## config.mk

```make
export PLATFORM = asap7
export DESIGN_NAME = memory_stage_flat
export DESIGN_NICKNAME = d
export VERILOG_FILES = /design/src/rtl/memory_stage_if.sv /design/src/rtl/memory_stage.sv /design/src/flat_wrapper.sv
export SDC_FILE = /design/constraint.sdc
export NUM_CORES = 1
export LEC_CHECK = 0
export ABC_AREA = 0
export ABC_CLOCK_PERIOD_IN_PS = 210
export BUFFER_PORTS_ARGS = -buffer_cell BUFx2_ASAP7_75t_R
export CELL_PAD_IN_SITES_DETAIL_PLACEMENT = 1
export CELL_PAD_IN_SITES_GLOBAL_PLACEMENT = 1
export CORE_ASPECT_RATIO = 1.1
export CORE_MARGIN = 1.2
export CORE_UTILIZATION = 32
export CORNER = TC
export CTS_BUF_LIST = BUFx4_ASAP7_75t_R
export DETAILED_ROUTE_END_ITERATION = 7
export PLACE_DENSITY = 0.79
export SKIP_LAST_GASP = 1
export SLEW_MARGIN = 0
export SYNTH_ARGS = -nofsm -noshare
export SYNTH_HDL_FRONTEND = slang
export SYNTH_SLANG_ARGS = --single-unit
```

## constraint.sdc

```tcl
# times in ps, capacitances in fF
create_clock -name clk -period 210 [get_ports clk]
set_input_delay 42 -clock clk [delete_from_list [all_inputs] [get_ports clk]]
set_output_delay 42 -clock clk [all_outputs]
set_load 1 [all_outputs]
```

## src/rtl/memory_stage_if.sv

```systemverilog
// Execute-to-memory handshake, data SRAM load port and memory-to-writeback outputs.
// The slave modport is the memory stage; the master modport is its surroundings.
interface memory_stage_if;
  logic        exe_valid;
  logic        exe_reg_en;
  logic        exe_mem_read;
  logic [5:0]  exe_reg_waddr;
  logic [31:0] alu_result;
  logic [31:0] alu_result_reg;
  logic        exe_double_en;
  logic        exe_is_div;
  logic [31:0] exe_HI_wdata;
  logic [31:0] exe_LO_wdata;
  logic        div_complete;
  logic        wb_allowin;
  logic [31:0] data_sram_rdata;
  logic        mem_allowin;
  logic        data_sram_en;
  logic [31:0] data_sram_addr;
  logic        mem_out_valid;
  logic        mem_reg_en;
  logic [5:0]  mem_reg_waddr;
  logic [31:0] mem_reg_wdata;
  logic [31:0] hi_out;
  logic [31:0] lo_out;

  modport slave (
    input  exe_valid, exe_reg_en, exe_mem_read, exe_reg_waddr, alu_result, alu_result_reg,
           exe_double_en, exe_is_div, exe_HI_wdata, exe_LO_wdata, div_complete, wb_allowin,
           data_sram_rdata,
    output mem_allowin, data_sram_en, data_sram_addr, mem_out_valid, mem_reg_en,
           mem_reg_waddr, mem_reg_wdata, hi_out, lo_out
  );

  modport master (
    output exe_valid, exe_reg_en, exe_mem_read, exe_reg_waddr, alu_result, alu_result_reg,
           exe_double_en, exe_is_div, exe_HI_wdata, exe_LO_wdata, div_complete, wb_allowin,
           data_sram_rdata,
    input  mem_allowin, data_sram_en, data_sram_addr, mem_out_valid, mem_reg_en,
           mem_reg_waddr, mem_reg_wdata, hi_out, lo_out
  );
endinterface

```

## src/rtl/memory_stage.sv

```systemverilog
// Memory pipeline stage: issues loads, forwards GPR results to writeback and owns HI/LO,
// stalling in StDivWait until the divider reports completion.
module memory_stage (
  input  logic           clk,
  input  logic           resetn,
  memory_stage_if.slave  bus
);

  typedef enum logic [0:0] {StRun, StDivWait} state_e;

  state_e      state_q, state_d;
  logic        mem_valid_q, mem_valid_d;
  logic        reg_en_q, reg_en_d;
  logic        mem_read_q, mem_read_d;
  logic [5:0]  reg_waddr_q, reg_waddr_d;
  logic [31:0] alu_result_reg_q, alu_result_reg_d;
  logic [31:0] hi_q, hi_d;
  logic [31:0] lo_q, lo_d;

  logic run;
  logic allowin;
  logic accept;

  assign run     = (state_q == StRun);
  assign allowin = !mem_valid_q || (bus.wb_allowin && run);
  assign accept  = bus.exe_valid && allowin;

  assign bus.mem_allowin    = allowin;
  assign bus.data_sram_en   = accept && bus.exe_mem_read;
  assign bus.data_sram_addr = bus.alu_result;
  assign bus.mem_out_valid  = mem_valid_q && run;
  assign bus.mem_reg_en     = reg_en_q;
  assign bus.mem_reg_waddr  = reg_waddr_q;
  assign bus.mem_reg_wdata  = mem_read_q ? bus.data_sram_rdata : alu_result_reg_q;
  assign bus.hi_out         = hi_q;
  assign bus.lo_out         = lo_q;

  always_comb begin
    state_d          = state_q;
    mem_valid_d      = mem_valid_q;
    reg_en_d         = reg_en_q;
    mem_read_d       = mem_read_q;
    reg_waddr_d      = reg_waddr_q;
    alu_result_reg_d = alu_result_reg_q;
    hi_d             = hi_q;
    lo_d             = lo_q;

    if (accept) begin
      mem_valid_d      = 1'b1;
      reg_en_d         = bus.exe_reg_en;
      mem_read_d       = bus.exe_mem_read;
      reg_waddr_d      = bus.exe_reg_waddr;
      alu_result_reg_d = bus.alu_result_reg;
      // A divide that finishes in its own accept cycle never needs to wait.
      if (bus.exe_double_en) begin
        if (!bus.exe_is_div || bus.div_complete) begin
          hi_d = bus.exe_HI_wdata;
          lo_d = bus.exe_LO_wdata;
        end else begin
          state_d = StDivWait;
        end
      end
    end else if (mem_valid_q && bus.wb_allowin && run) begin
      mem_valid_d = 1'b0;
    end

    // accept is impossible here: the waiting divide keeps mem_valid_q set.
    if (state_q == StDivWait && bus.div_complete) begin
      hi_d    = bus.exe_HI_wdata;
      lo_d    = bus.exe_LO_wdata;
      state_d = StRun;
    end
  end

  always_ff @(posedge clk or negedge resetn) begin
    if (!resetn) begin
      state_q          <= StRun;
      mem_valid_q      <= 1'b0;
      reg_en_q         <= 1'b0;
      mem_read_q       <= 1'b0;
      reg_waddr_q      <= 6'd0;
      alu_result_reg_q <= 32'd0;
      hi_q             <= 32'd0;
      lo_q             <= 32'd0;
    end else begin
      state_q          <= state_d;
      mem_valid_q      <= mem_valid_d;
      reg_en_q         <= reg_en_d;
      mem_read_q       <= mem_read_d;
      reg_waddr_q      <= reg_waddr_d;
      alu_result_reg_q <= alu_result_reg_d;
      hi_q             <= hi_d;
      lo_q             <= lo_d;
    end
  end

endmodule

```

## src/flat_wrapper.sv

```systemverilog
// flat-port wrapper written by rule: the top's interface ports become plain ports
module memory_stage_flat 
  (clk, resetn, bus_exe_valid, bus_exe_reg_en, bus_exe_mem_read, bus_exe_reg_waddr, bus_alu_result, bus_alu_result_reg, bus_exe_double_en, bus_exe_is_div, bus_exe_HI_wdata, bus_exe_LO_wdata, bus_div_complete, bus_wb_allowin, bus_data_sram_rdata, bus_mem_allowin, bus_data_sram_en, bus_data_sram_addr, bus_mem_out_valid, bus_mem_reg_en, bus_mem_reg_waddr, bus_mem_reg_wdata, bus_hi_out, bus_lo_out);
  memory_stage_if bus_i ();
  input  logic clk;
  input  logic resetn;
  input wire logic [$bits(bus_i.exe_valid)-1:0] bus_exe_valid;
  input wire logic [$bits(bus_i.exe_reg_en)-1:0] bus_exe_reg_en;
  input wire logic [$bits(bus_i.exe_mem_read)-1:0] bus_exe_mem_read;
  input wire logic [$bits(bus_i.exe_reg_waddr)-1:0] bus_exe_reg_waddr;
  input wire logic [$bits(bus_i.alu_result)-1:0] bus_alu_result;
  input wire logic [$bits(bus_i.alu_result_reg)-1:0] bus_alu_result_reg;
  input wire logic [$bits(bus_i.exe_double_en)-1:0] bus_exe_double_en;
  input wire logic [$bits(bus_i.exe_is_div)-1:0] bus_exe_is_div;
  input wire logic [$bits(bus_i.exe_HI_wdata)-1:0] bus_exe_HI_wdata;
  input wire logic [$bits(bus_i.exe_LO_wdata)-1:0] bus_exe_LO_wdata;
  input wire logic [$bits(bus_i.div_complete)-1:0] bus_div_complete;
  input wire logic [$bits(bus_i.wb_allowin)-1:0] bus_wb_allowin;
  input wire logic [$bits(bus_i.data_sram_rdata)-1:0] bus_data_sram_rdata;
  output wire logic [$bits(bus_i.mem_allowin)-1:0] bus_mem_allowin;
  output wire logic [$bits(bus_i.data_sram_en)-1:0] bus_data_sram_en;
  output wire logic [$bits(bus_i.data_sram_addr)-1:0] bus_data_sram_addr;
  output wire logic [$bits(bus_i.mem_out_valid)-1:0] bus_mem_out_valid;
  output wire logic [$bits(bus_i.mem_reg_en)-1:0] bus_mem_reg_en;
  output wire logic [$bits(bus_i.mem_reg_waddr)-1:0] bus_mem_reg_waddr;
  output wire logic [$bits(bus_i.mem_reg_wdata)-1:0] bus_mem_reg_wdata;
  output wire logic [$bits(bus_i.hi_out)-1:0] bus_hi_out;
  output wire logic [$bits(bus_i.lo_out)-1:0] bus_lo_out;
  assign bus_i.exe_valid = bus_exe_valid;
  assign bus_i.exe_reg_en = bus_exe_reg_en;
  assign bus_i.exe_mem_read = bus_exe_mem_read;
  assign bus_i.exe_reg_waddr = bus_exe_reg_waddr;
  assign bus_i.alu_result = bus_alu_result;
  assign bus_i.alu_result_reg = bus_alu_result_reg;
  assign bus_i.exe_double_en = bus_exe_double_en;
  assign bus_i.exe_is_div = bus_exe_is_div;
  assign bus_i.exe_HI_wdata = bus_exe_HI_wdata;
  assign bus_i.exe_LO_wdata = bus_exe_LO_wdata;
  assign bus_i.div_complete = bus_div_complete;
  assign bus_i.wb_allowin = bus_wb_allowin;
  assign bus_i.data_sram_rdata = bus_data_sram_rdata;
  assign bus_mem_allowin = bus_i.mem_allowin;
  assign bus_data_sram_en = bus_i.data_sram_en;
  assign bus_data_sram_addr = bus_i.data_sram_addr;
  assign bus_mem_out_valid = bus_i.mem_out_valid;
  assign bus_mem_reg_en = bus_i.mem_reg_en;
  assign bus_mem_reg_waddr = bus_i.mem_reg_waddr;
  assign bus_mem_reg_wdata = bus_i.mem_reg_wdata;
  assign bus_hi_out = bus_i.hi_out;
  assign bus_lo_out = bus_i.lo_out;
  memory_stage u_core (.clk(clk), .resetn(resetn), .bus(bus_i));
endmodule
```

Yosys cells after proc, flatten, opt, wreduce, memory -nomap -nowiden
Index checks and enable logic that the tools add are counted.
- flip-flop bits (word level): 106
- bits in latches: 0
- bits in writable memories: 0
- memory bits (read-only): 0
- output and inout bits: 138
- memories kept: 0
- add/subtract/negate cells: 0
- $mul: 0
- divide/modulo/power cells: 0
- magnitude comparators: 0
- equality and inequality tests: 1
- shift operators: 0
- muxes and demuxes: 15
- bitwise gates (word level): 1
- reductions and logical operators: 17
- operators with widths (cell ; number):
    $mux W32 ; 9
    $reduce_bool A2 Y1 ; 4
    $logic_and A1 B1 Y1 ; 7
    $mux W1 ; 6
    $reduce_and A3 Y1 ; 2
    $logic_not A1 Y1 ; 2
    $logic_or A1 B1 Y1 ; 2
    $ne A2 B2 Y1 const B ; 1
    $not A1 Y1 ; 1

Depth between registers and ports, before layout
Gate-level depths: netlist of run 1.
- word-level depth: 6
- gate-level depth with buffers: 6
- gate-level depth less buffers: 4

Worst setup path before layout of run 1
OpenSTA, ideal clock, no wires.
- path type: reg2reg
- start point: reg u_core.mem_valid_q
- end point: reg u_core.hi_q[0] (netlist: u_core.bus.hi_out[0])
- library setup time: 8.5 ps
- arrival: 222.3 ps
- required time: 201.5 ps
- slack: -20.9 ps
- cell stages (with the launch flop): 7
- path buffers: 2
- period minus slack after synthesis: 230.9 ps
- cells stage by stage: DFFASRHQNx1 -> AO21x1 -> OA211x2 -> BUFx6f -> BUFx6f -> OA21x2 -> AO21x1
- word-level cells in the longest chain between the ends: 5
- RTL lines (element ; RTL line ; source):
    start: declaration ; memory_stage.sv:12 ; logic mem_valid_q, mem_valid_d;
    start signal: assignment ; memory_stage.sv:87 ; mem_valid_q <= mem_valid_d;
    $logic_not A1 Y1 ; memory_stage.sv:25 ; assign allowin = !mem_valid_q || (bus.wb_allowin && run);
    $logic_or A1 B1 Y1 ; memory_stage.sv:25 ;
    $logic_and A1 B1 Y1 ; memory_stage.sv:26 ; assign accept = bus.exe_valid && allowin;
    $reduce_bool A2 Y1 (no source line) ; -- ;
    $reduce_and A3 Y1 (no source line) ; -- ;
    end signal: assignment ; memory_stage.sv:92 ; hi_q <= hi_d;
    end: declaration ; memory_stage.sv:17 ; logic [31:0] hi_q, hi_d;
No other way between the ends.
A chain may end at the register's enable or synchronous reset.

Worst setup path in the final report of run 1
- start point: reg u_core.mem_read_q
- end point: out bus_mem_reg_wdata[20]
- word-level cells in the longest chain between the ends: 1
- RTL lines (element ; RTL line ; source):
    start: declaration ; memory_stage.sv:14 ; logic mem_read_q, mem_read_d;
    start signal: assignment ; memory_stage.sv:89 ; mem_read_q <= mem_read_d;
    $mux W32 ; memory_stage.sv:34 ; assign bus.mem_reg_wdata = mem_read_q ? bus.data_sram_rdata : alu_result_reg_q;
    end: declaration ; flat_wrapper.sv:26 ; output wire logic [$bits(bus_i.mem_reg_wdata)-1:0] bus_mem_reg_wdata;
No other way between the ends.

==> results of run 1 <==
[synth_stat cells]
| cell | instances | share of area, % |
|---|---|---|
| OAI21x1 | 32 | 4.9 |
| NAND2x1 | 34 | 3.9 |
| BUFx2 | 61 | 5.9 |
| AND3x1 | 8 | 0.92 |
| OA211x2 | 1 | 0.15 |
| TIEHIx1 | 1 | 0.058 |
| BUFx6f | 7 | 1.3 |
| AO21x1 | 105 | 12 |
| INVx1 | 76 | 4.4 |
| AND2x2 | 3 | 0.35 |
| NOR2x2 | 1 | 0.19 |
| DFFASRHQNx1 | 106 | 53 |
| NOR2x1 | 34 | 3.9 |
| OA21x2 | 65 | 8.8 |
[flip-flops by register name, summed over array words and instances (netlist names)]
name and count:
u_core.bus.hi_out 32, u_core.bus.lo_out 32, u_core.bus.mem_reg_en 1, u_core.bus.mem_reg_waddr 6, u_core.mem_valid_q 1, u_core.state_q 1
u_core.mem_read_q 1, u_core.alu_result_reg_q 32
[through the flow]
stage          worst slack, ps  instance area (µm²)  std cells  TNS [ps]
2_1_floorplan            -20.9                 80.4        639     -1252
3_3_place_gp             -25.2                 99.5        961     -2016
3_5_place_dp             -28.2                 99.5        961     -2263
4_1_cts                  -76.6                  114       1076     -6533
5_1_grt                  -88.9                  121       1138     -8348
6_report                 -76.4                  121       1138     -6597
[routing by layer]
metal	GRT usage [%]	vias to the layer above	wire, µm
M7	0	-	0
M6	0.159	0	2
M5	3.48	16	137
M4	5.16	162	370
M3	16.0	521	1170
M2	19.2	3757	896
M1	-	2530	-
[cell usage in the layout (no fill, tap or decap)]
master       instances
AND2x2               2
AND2x4               1
AND2x6               1
AND3x1               8
AO21x1             105
BUFx12f             24
BUFx2              271
BUFx3              115
BUFx4               12
BUFx4f               2
BUFx6f              19
DFFASRHQNx1        106
INVx1               75
INVx2                2
INVx3                2
INVx4                1
INVx6                1
NAND2x1             32
NAND2x2              2
NOR2x1               1
NOR2x2              34
OA211x2              1
OA21x2              65
OAI21x1             32
TIEHIx1            106
[worst max-delay path: stages, from the launching register on]
cell	delay (ps)
DFFASRHQNx1	67
INVx3	21
BUFx6f	31
NAND2x1	20
OAI21x1	13
BUFx2	22
[kinds of logic after synthesis]
kind of cell / count (synthesis)
AOI/OAI and AO/OA: 203
buffers and inverters: 144
DFF: 106
other: 1
and+or+nand+nor: 80
[report_power, final]
part	internal (mW)	switching [mW]	total, mW
clock network	0.0966	0.201	0.298
registers	0.645	0.0651	0.710
logic	0.448	0.337	0.785
[layout make-up]
class	instances	area share, %
sequential	106	33.1
timing repair buffer	433	32.4
multi-input combinational	284	23.9
tie	106	3.82
tap	118	2.84
inverter	76	2.76
clock buffer	10	0.841
clock inverter	5	0.324
[worst paths after layout]
kind | start | end | slack (ps) | cells after the start
setup / recovery | u_core.mem_read_q$_DFFE_PN0P_ | bus_mem_reg_wdata[20] | -76 | 5
hold / removal | bus_exe_LO_wdata[13] | u_core.bus.lo_out[13]$_DFFE_PN0P_ | 3 | 3
setup reg to reg | u_core.state_q$_DFFE_PN0P_ | u_core.bus.hi_out[19]$_DFFE_PN0P_ | -59 | 7
hold reg to reg | u_core.bus.hi_out[10]$_DFFE_PN0P_ | u_core.bus.hi_out[10]$_DFFE_PN0P_ | 67 | 2
min in group asynchronous | resetn | u_core.bus.lo_out[22]$_DFFE_PN0P_ | 18 | 4
max in group asynchronous | resetn | u_core.alu_result_reg_q[20]$_DFFE_PN0P_ | 132 | 4
[repair_timing]
item	CTS	global route
gates resized for setup	107	84
endpoints found under the setup margin	145	211
setup buffers	18	27
cloned	20	2
endpoints found under the hold margin	90	37
hold buffers	62	36
pin swaps	26	43
==> reports/results.ini, run 1 <==
[final_layout]
register_area_um2=40.2
multi_input_area_um2=29.0
antennaDiodeCount=0
drive_above_1_share_pct=54.4
nets=1191
fillCellCount=1671
finish.utilization_pct=52.2
area_delta_synth_final_pct=60.2

[sta]
hold_ws_ps=3.33
worst_slew_pin_slew_ps=167
finalHoldViolCount=0
setup_viol=139
fin_ws_ps=-76.4
clock_skew_ps=4.49
fmax_ghz=3.49
period_share_pct=136
finalCriticalPeriod_ps=286
slew_violations=0
max-slew-margin-rel_pct=47.8
rsz0062_at_grt=yes

[worst_setup_path]
criticalPathCategory=flop to output pin
cp_max_fo=12
crit_path_end_kind=output pin
critPathArrivalTime_ps=244
worstPathRequired_ps=168
start_kind=flop

[clock_network]
clk_path_buf_depth=2
cts.sinks=106
cts_buffers=9
worstSkewPairLatency_ps=66
cts_tree=done
htree_levels=3
cts_root_buf=BUFx4
cts.clk_slew.worst_paths_ps=32

[routing]
dr.pass1.iters=4
drcViolationCount=0
routed-via-count=6986
viasPerCell=6.14
drt_wl_total_um=2570
ant_nets=0
wl_per_cell_um=2.26
drtIter0Drc=93

[outcome]
status=complete, but fails checks
violations=setup timing

[floorplanning]
start_util_pct=32.6
die_h_um=18.5
rows=59
core_area_um2=232
ios=313
die_area_um2=316
die_w_um=17.1

[synthesis]
synth_area_um2=75.7
syn_area_per_cell_um2=0.142
yosys.area_share.simple_pct=9.32
ys_warn_count=1
synth_fa_ha_area_share_pct=0
netlist_instances=534
synthXorXnorAreaFrac_pct=0
seq_area_frac_synth_pct=53.1
synth_seq_cells=106
synth_comb_area_leader=compound AO/OA/AOI/OAI gates
synth_compound_area_share_pct=26.0
synth_cell_type_count=14

[global_route]
grt_max_degree=71
grt-ovfl-total=0
grt_use_total_pct=8.85
grt_pass1_wl_um=3530
grt_pass1_vias=6424

[job]
cap_viol_max_count=0

[pwr]
leakage_nw=101
finalPower_mw=1.79
ir_drop_mv=4.38
power_density_nw_per_um2=14800

[min_path]
hold_path.class=input port to flop

[place]
place_congestion=0.542
portBuffers=248
hpwlAfterDp_um=1580

Power figures use the tool's default switching activity.
==> run 2: changes to the inputs <==
==> constraint.sdc (replaced) <==
# times in ps, capacitances in fF
create_clock -name clk -period 210 [get_ports clk]
set_input_delay 42 -clock clk [delete_from_list [all_inputs] [get_ports clk]]
set_output_delay 42 -clock clk [all_outputs]
set_load 5 [all_outputs]
==> reports/results.ini, run 2 (same netlist as run 1, synthesis figures left out) <==
[global_route]
grt_max_degree=40  ; was 71
grt_pass1_vias=6776  ; was 6424
grt-ovfl-total=0  ; unchanged
grt_use_total_pct=9.41  ; was 8.85%
grt_pass1_wl_um=3750  ; was 3530 µm

[routing]
drt_wl_total_um=2600  ; was 2570 µm
route.m4.wl_um=356  ; was 370 µm
routed-via-count=7041  ; was 6986
dr.pass1.iters=3  ; was 4
top_layer_used=M6  ; unchanged
viasPerCell=6.03  ; was 6.14
m2Wirelength_um=893  ; was 896 µm
wl_per_cell_um=2.23  ; was 2.26 µm
drcViolationCount=0  ; unchanged
ant_nets=0  ; unchanged
dr_wl_m3_um=1210  ; was 1170 µm
drtIter0Drc=94  ; was 93

[clock_network]
clk_path_buf_depth=2  ; unchanged
cts_root_buf=BUFx4  ; unchanged
htree_levels=3  ; unchanged
cts_buffers=9  ; unchanged
cts.sinks=106  ; unchanged
worstSkewPairLatency_ps=67  ; was 66 ps
cts.clk_slew.worst_paths_ps=34  ; was 32 ps
cts_tree=done  ; unchanged

[sta]
setup_viol=210  ; was 139
slew_violations=0  ; unchanged
finalCriticalPeriod_ps=299  ; was 286 ps
fin_ws_ps=-89.1  ; was -76.4 ps
clock_skew_ps=4.77  ; was 4.49 ps
setup_tns_ps=-7821  ; was -6597 ps
hold_ws_ps=3.96  ; was 3.33 ps
rsz0062_at_grt=yes  ; unchanged
finalHoldViolCount=0  ; unchanged
worst_slew_pin_slew_ps=74.8  ; was 167 ps
fmax_ghz=3.34  ; was 3.49 GHz
max-slew-margin-rel_pct=76.6  ; was 47.8%
period_share_pct=142  ; was 136%

[worst_setup_path]
ff2ff_path_depth=7  ; unchanged
critPathArrivalTime_ps=257  ; was 244 ps
worstSetupPathDepth=5  ; unchanged
worstPathRequired_ps=168  ; about the same
crit_path_end_kind=output pin  ; unchanged
slowest_delay_ps=68  ; was 67 ps
crit_buf_inv=3  ; unchanged
cp_max_fo=15  ; was 12
worstPathCellList=INVx3, BUFx6f, NAND2x1, OAI21x1, BUFx2  ; unchanged
criticalPathCategory=flop to output pin  ; unchanged
start_kind=flop  ; unchanged
cpMaxStageDelayCell=DFFASRHQNx1  ; unchanged
crit_family=buffers and inverters  ; unchanged

[outcome]
status=complete, but fails checks  ; unchanged
violations=setup timing  ; unchanged

[pwr]
p_seq_share_pct=34.7  ; was 39.6%
p_int_mw=1.22  ; was 1.19 mW
switching_share_pct=40.6  ; was 33.6%
finalPower_mw=2.05  ; was 1.79 mW
power_density_nw_per_um2=16500  ; was 14800 nW/µm²
clkPwrFrac_pct=15.5  ; was 16.6%
ir_drop_mv=4.22  ; was 4.38 mV
power_switching_uw=831  ; was 603 µW
leakage_nw=102  ; was 101 nW
p_comb_share_pct=49.8  ; was 43.8%

[final_layout]
most-common-layout-cells=BUFx2, BUFx3, DFFASRHQNx1, TIEHIx1, AO21x1  ; unchanged
drive_above_1_share_pct=55.9  ; was 54.4%
finish.utilization_pct=53.3  ; was 52.2%
area_delta_synth_final_pct=63.4  ; was 60.2%
nets=1220  ; was 1191
antennaDiodeCount=0  ; unchanged
final_common_cell=BUFx2  ; unchanged

[min_path]
holdPathStages=3  ; unchanged
hold_path.class=input port to flop  ; unchanged

[place]
place_congestion=0.527  ; was 0.542
post-place-ws_ps=-30.3  ; was -28.2 ps
hpwlAfterDp_um=1600  ; was 1580 µm
portBuffers=248  ; unchanged

[floorplanning]
die_h_um=18.5  ; unchanged
die_area_um2=316  ; unchanged
rows=59  ; unchanged
core_area_um2=232  ; unchanged
start_util_pct=32.6  ; unchanged
ios=313  ; unchanged
die_w_um=17.1  ; unchanged

[job]
cap_viol_max_count=0  ; unchanged

[run 2: changes by cell type in the layout (fill, tap and decap cells not counted), moves of 3 or more]
cell,delta
BUFx12f,-10
BUFx2,+8
BUFx3,+10
BUFx4,-3
BUFx4f,+3
BUFx6f,+17
INVx1,-3
[run 2: stage by stage]
| stage | cell area, µm² | instances |
|---|---|---|
| 2_1_floorplan | 80.6 | 639 |
| 3_3_place_gp | 99.9 | 964 |
| 3_5_place_dp | 99.9 | 964 |
| 4_1_cts | 120 | 1134 |
| 5_1_grt | 124 | 1168 |
| 6_report | 124 | 1168 |
[run 2: area by class of cell]
class | count | area (µm²)
Inverter | 76 | 3.40
Fill cell | 1667 | 108
Sequential cell | 106 | 40.2
Tie cell | 106 | 4.64
Tap cell | 118 | 3.44
Multi-Input combinational cell | 285 | 29.1
Clock inverter | 7 | 0.860
Timing Repair Buffer | 461 | 41.2
Clock buffer | 9 | 0.919
[run 2: worst paths after layout]
path | slack (ps) | from | end
worst max-delay path | -89 | u_core.mem_read_q$_DFFE_PN0P_ | bus_mem_reg_wdata[0]
worst min-delay path | 4 | bus_exe_HI_wdata[6] | u_core.bus.hi_out[6]$_DFFE_PN0P_
worst max register to register | -58 | u_core.mem_valid_q$_DFFE_PN0P_ | u_core.bus.lo_out[14]$_DFFE_PN0P_
worst min register to register | 68 | u_core.bus.lo_out[31]$_DFFE_PN0P_ | u_core.bus.lo_out[31]$_DFFE_PN0P_
max in group asynchronous | 166 | resetn | u_core.bus.lo_out[10]$_DFFE_PN0P_
min in group asynchronous | 5 | resetn | u_core.alu_result_reg_q[1]$_DFFE_PN0P_
[run 2: worst min-delay path, cell delays in order]
cell	delay (ps)
BUFx2	15
OA21x2	15
AO21x1	18
[run 2: power by group through the flow]
stage / clock [mW] / sequential [mW] / combinational (mW)
4_1_cts: 0.323 / 0.707 / 0.962
5_1_grt: 0.339 / 0.716 / 1.06
3_5_place_dp: 0 / 0.715 / 0.786
3_3_place_gp: 0 / 0.713 / 0.781
2_1_floorplan: 0 / 0.706 / 0.566
6_report: 0.318 / 0.711 / 1.02
[run 2: metal layers]
metal,global-route usage (%),vias up
M1,-,2590
M2,20.6,3793
M4,4.54,152
M7,0,-
M5,3.44,30
M6,0.318,0
M3,17.8,476
[run 2: repair_timing]
action,4_1_cts,5_1_grt
resized for setup,172,24
cloned,23,0
hold buffers,95,11
endpoints found under the hold margin,108,11
setup buffers,36,25
pin swaps,19,14
setup endpoints to repair,204,211
==> run 3: changes to the inputs <==
Settings changed: REMOVE_ABC_BUFFERS set to 1.
==> reports/results.ini, run 3 (same netlist as run 1, synthesis figures left out) <==
[outcome]
status=complete, but fails checks  ; unchanged
violations=setup timing  ; unchanged

[routing]
drcViolationCount=0  ; unchanged
drt_wl_total_um=2730  ; was 2600 µm
wl_per_cell_um=2.38  ; was 2.23 µm
dr.pass1.iters=3  ; unchanged
routed-via-count=7067  ; was 7041
viasPerCell=6.15  ; was 6.03
ant_nets=0  ; unchanged
drtIter0Drc=138  ; was 94

[sta]
max-slew-margin-rel_pct=74.9  ; was 76.6%
fmax_ghz=3.36  ; was 3.34 GHz
slew_violations=0  ; unchanged
finalHoldViolCount=0  ; unchanged
worst_slew_pin_slew_ps=80.3  ; was 74.8 ps
fin_ws_ps=-87.7  ; was -89.1 ps
period_share_pct=142  ; about the same
clock_skew_ps=4.87  ; was 4.77 ps
rsz0062_at_grt=yes  ; unchanged
setup_viol=208  ; was 210
finalCriticalPeriod_ps=298  ; was 299 ps

[place]
hpwlAfterDp_um=1740  ; was 1600 µm
placed_cells=969  ; was 964
place_congestion=0.527  ; about the same
portBuffers=248  ; unchanged

[clock_network]
cts_buffers=9  ; unchanged
cts_tree=done  ; unchanged
htree_levels=3  ; unchanged
worstSkewPairLatency_ps=67  ; about the same
cts.clk_slew.worst_paths_ps=32  ; was 34 ps
cts.sinks=106  ; unchanged
clk_path_buf_depth=2  ; unchanged
cts_root_buf=BUFx4  ; unchanged

[global_route]
grt_use_total_pct=9.47  ; was 9.41%
grt_use_m3_pct=17.6  ; was 17.8%
grtUsagem2_pct=19.3  ; was 20.6%
gr-usage-m4_pct=6.21  ; was 4.54%
busiest_layer=M2  ; unchanged
grt_max_degree=34  ; was 40
grt_pass1_vias=6696  ; was 6776
grt_pass1_wl_um=3760  ; was 3750 µm
grt-ovfl-total=0  ; unchanged

[worst_setup_path]
crit_path_end_kind=output pin  ; unchanged
critPathArrivalTime_ps=256  ; was 257 ps
criticalPathCategory=flop to output pin  ; unchanged
cp_max_fo=14  ; was 15
start_kind=flop  ; unchanged
worstPathRequired_ps=168  ; about the same

[floorplanning]
die_w_um=17.1  ; unchanged
die_h_um=18.5  ; unchanged
rows=59  ; unchanged
ios=313  ; unchanged
start_util_pct=32.6  ; unchanged
core_area_um2=232  ; unchanged
die_area_um2=316  ; unchanged

[pwr]
leakage_nw=101  ; was 102 nW
power_density_nw_per_um2=16600  ; was 16500 nW/µm²
finalPower_mw=2.02  ; was 2.05 mW
ir_drop_mv=4.66  ; was 4.22 mV

[final_layout]
stdcell_count=1150  ; was 1168
most-common-layout-cells=BUFx2, BUFx3, DFFASRHQNx1, TIEHIx1, AO21x1  ; unchanged
antennaDiodeCount=0  ; unchanged
area_delta_synth_final_pct=61.3  ; was 63.4%
nets=1202  ; was 1220
final_common_cell=BUFx2  ; unchanged
drive_above_1_share_pct=55.1  ; was 55.9%

[min_path]
hold_path.class=input port to asynchronous set/reset pin  ; was input port to flop

[job]
cap_viol_max_count=0  ; unchanged

-- run 3: changes by cell type in the layout (fill, tap and decap cells not counted), moves of 2 or more --
cell / delta
BUFx2: -11
BUFx3: -8
BUFx4: +4
BUFx10: -2
BUFx6f: +2
INVx6: -2
-- run 3: per-stage QoR --
stage	hold slack [ps]	TNS (ps)	util (%)	instance area [µm²]	setup slack, ps
after floorplan	20.8	-25447	-	74.9	-240
after global placement	41.8	-2738	43.2	100	-32.1
after detailed placement	42.0	-3123	43.2	100	-34.7
after CTS	0.0246	-7425	49.3	115	-88.5
after global routing	0.206	-9975	52.6	122	-102
final	3.95	-7992	52.6	122	-87.7
-- run 3: area by class of cell --
| class | count | area, µm² |
|---|---|---|
| well taps | 118 | 3.44 |
| tie cells | 106 | 4.64 |
| clock buffers | 12 | 1.22 |
| fillers | 1646 | 110 |
| multi-input cells | 284 | 29.0 |
| inverters | 76 | 3.40 |
| clock inverters | 4 | 0.335 |
| repair buffers | 444 | 39.9 |
| flip-flops and latches | 106 | 40.2 |
-- run 3: path summary, 6_finish.rpt --
path	from	endpoint	slack [ps]	cells after the start
setup / recovery	u_core.mem_read_q$_DFFE_PN0P_	bus_mem_reg_wdata[19]	-88	5
hold / removal	resetn	u_core.alu_result_reg_q[18]$_DFFE_PN0P_	4	3
setup reg to reg	u_core.mem_valid_q$_DFFE_PN0P_	u_core.bus.hi_out[5]$_DFFE_PN0P_	-60	6
hold reg to reg	u_core.bus.hi_out[14]$_DFFE_PN0P_	u_core.bus.hi_out[14]$_DFFE_PN0P_	67	2
max in group asynchronous	resetn	u_core.bus.lo_out[10]$_DFFE_PN0P_	169	3
min in group clk	bus_exe_reg_waddr[0]	u_core.bus.mem_reg_waddr[0]$_DFFE_PN0P_	4	3
-- run 3: routing by layer --
layer,wire [µm],up-vias
M7,0,-
M6,51,4
M5,149,36
M4,394,151
M3,1270,534
M2,869,3789
M1,-,2553
-- run 3: timing repair --
item | 4_1_cts | 5_1_grt
pin swaps | 49 | 27
endpoints found under the setup margin | 204 | 211
endpoints found under the hold margin | 69 | 32
setup buffers | 31 | 26
gates cloned | 19 | 4
resized for setup | 149 | 69
hold buffers | 63 | 32
-- run 3: worst max-delay path, stage by stage (launching register included) --
cell         delay (ps)
DFFASRHQNx1          67
INVx3                21
BUFx12f              28
NAND2x1              20
OAI21x1              13
BUFx2                29
-- run 3: report_power, final --
group	switching, mW	leakage (nW)	internal [mW]
clock	0.205	1.82	0.112
combinational	0.541	81.6	0.457
sequential	0.0656	18.0	0.645
total	0.811	101	1.21
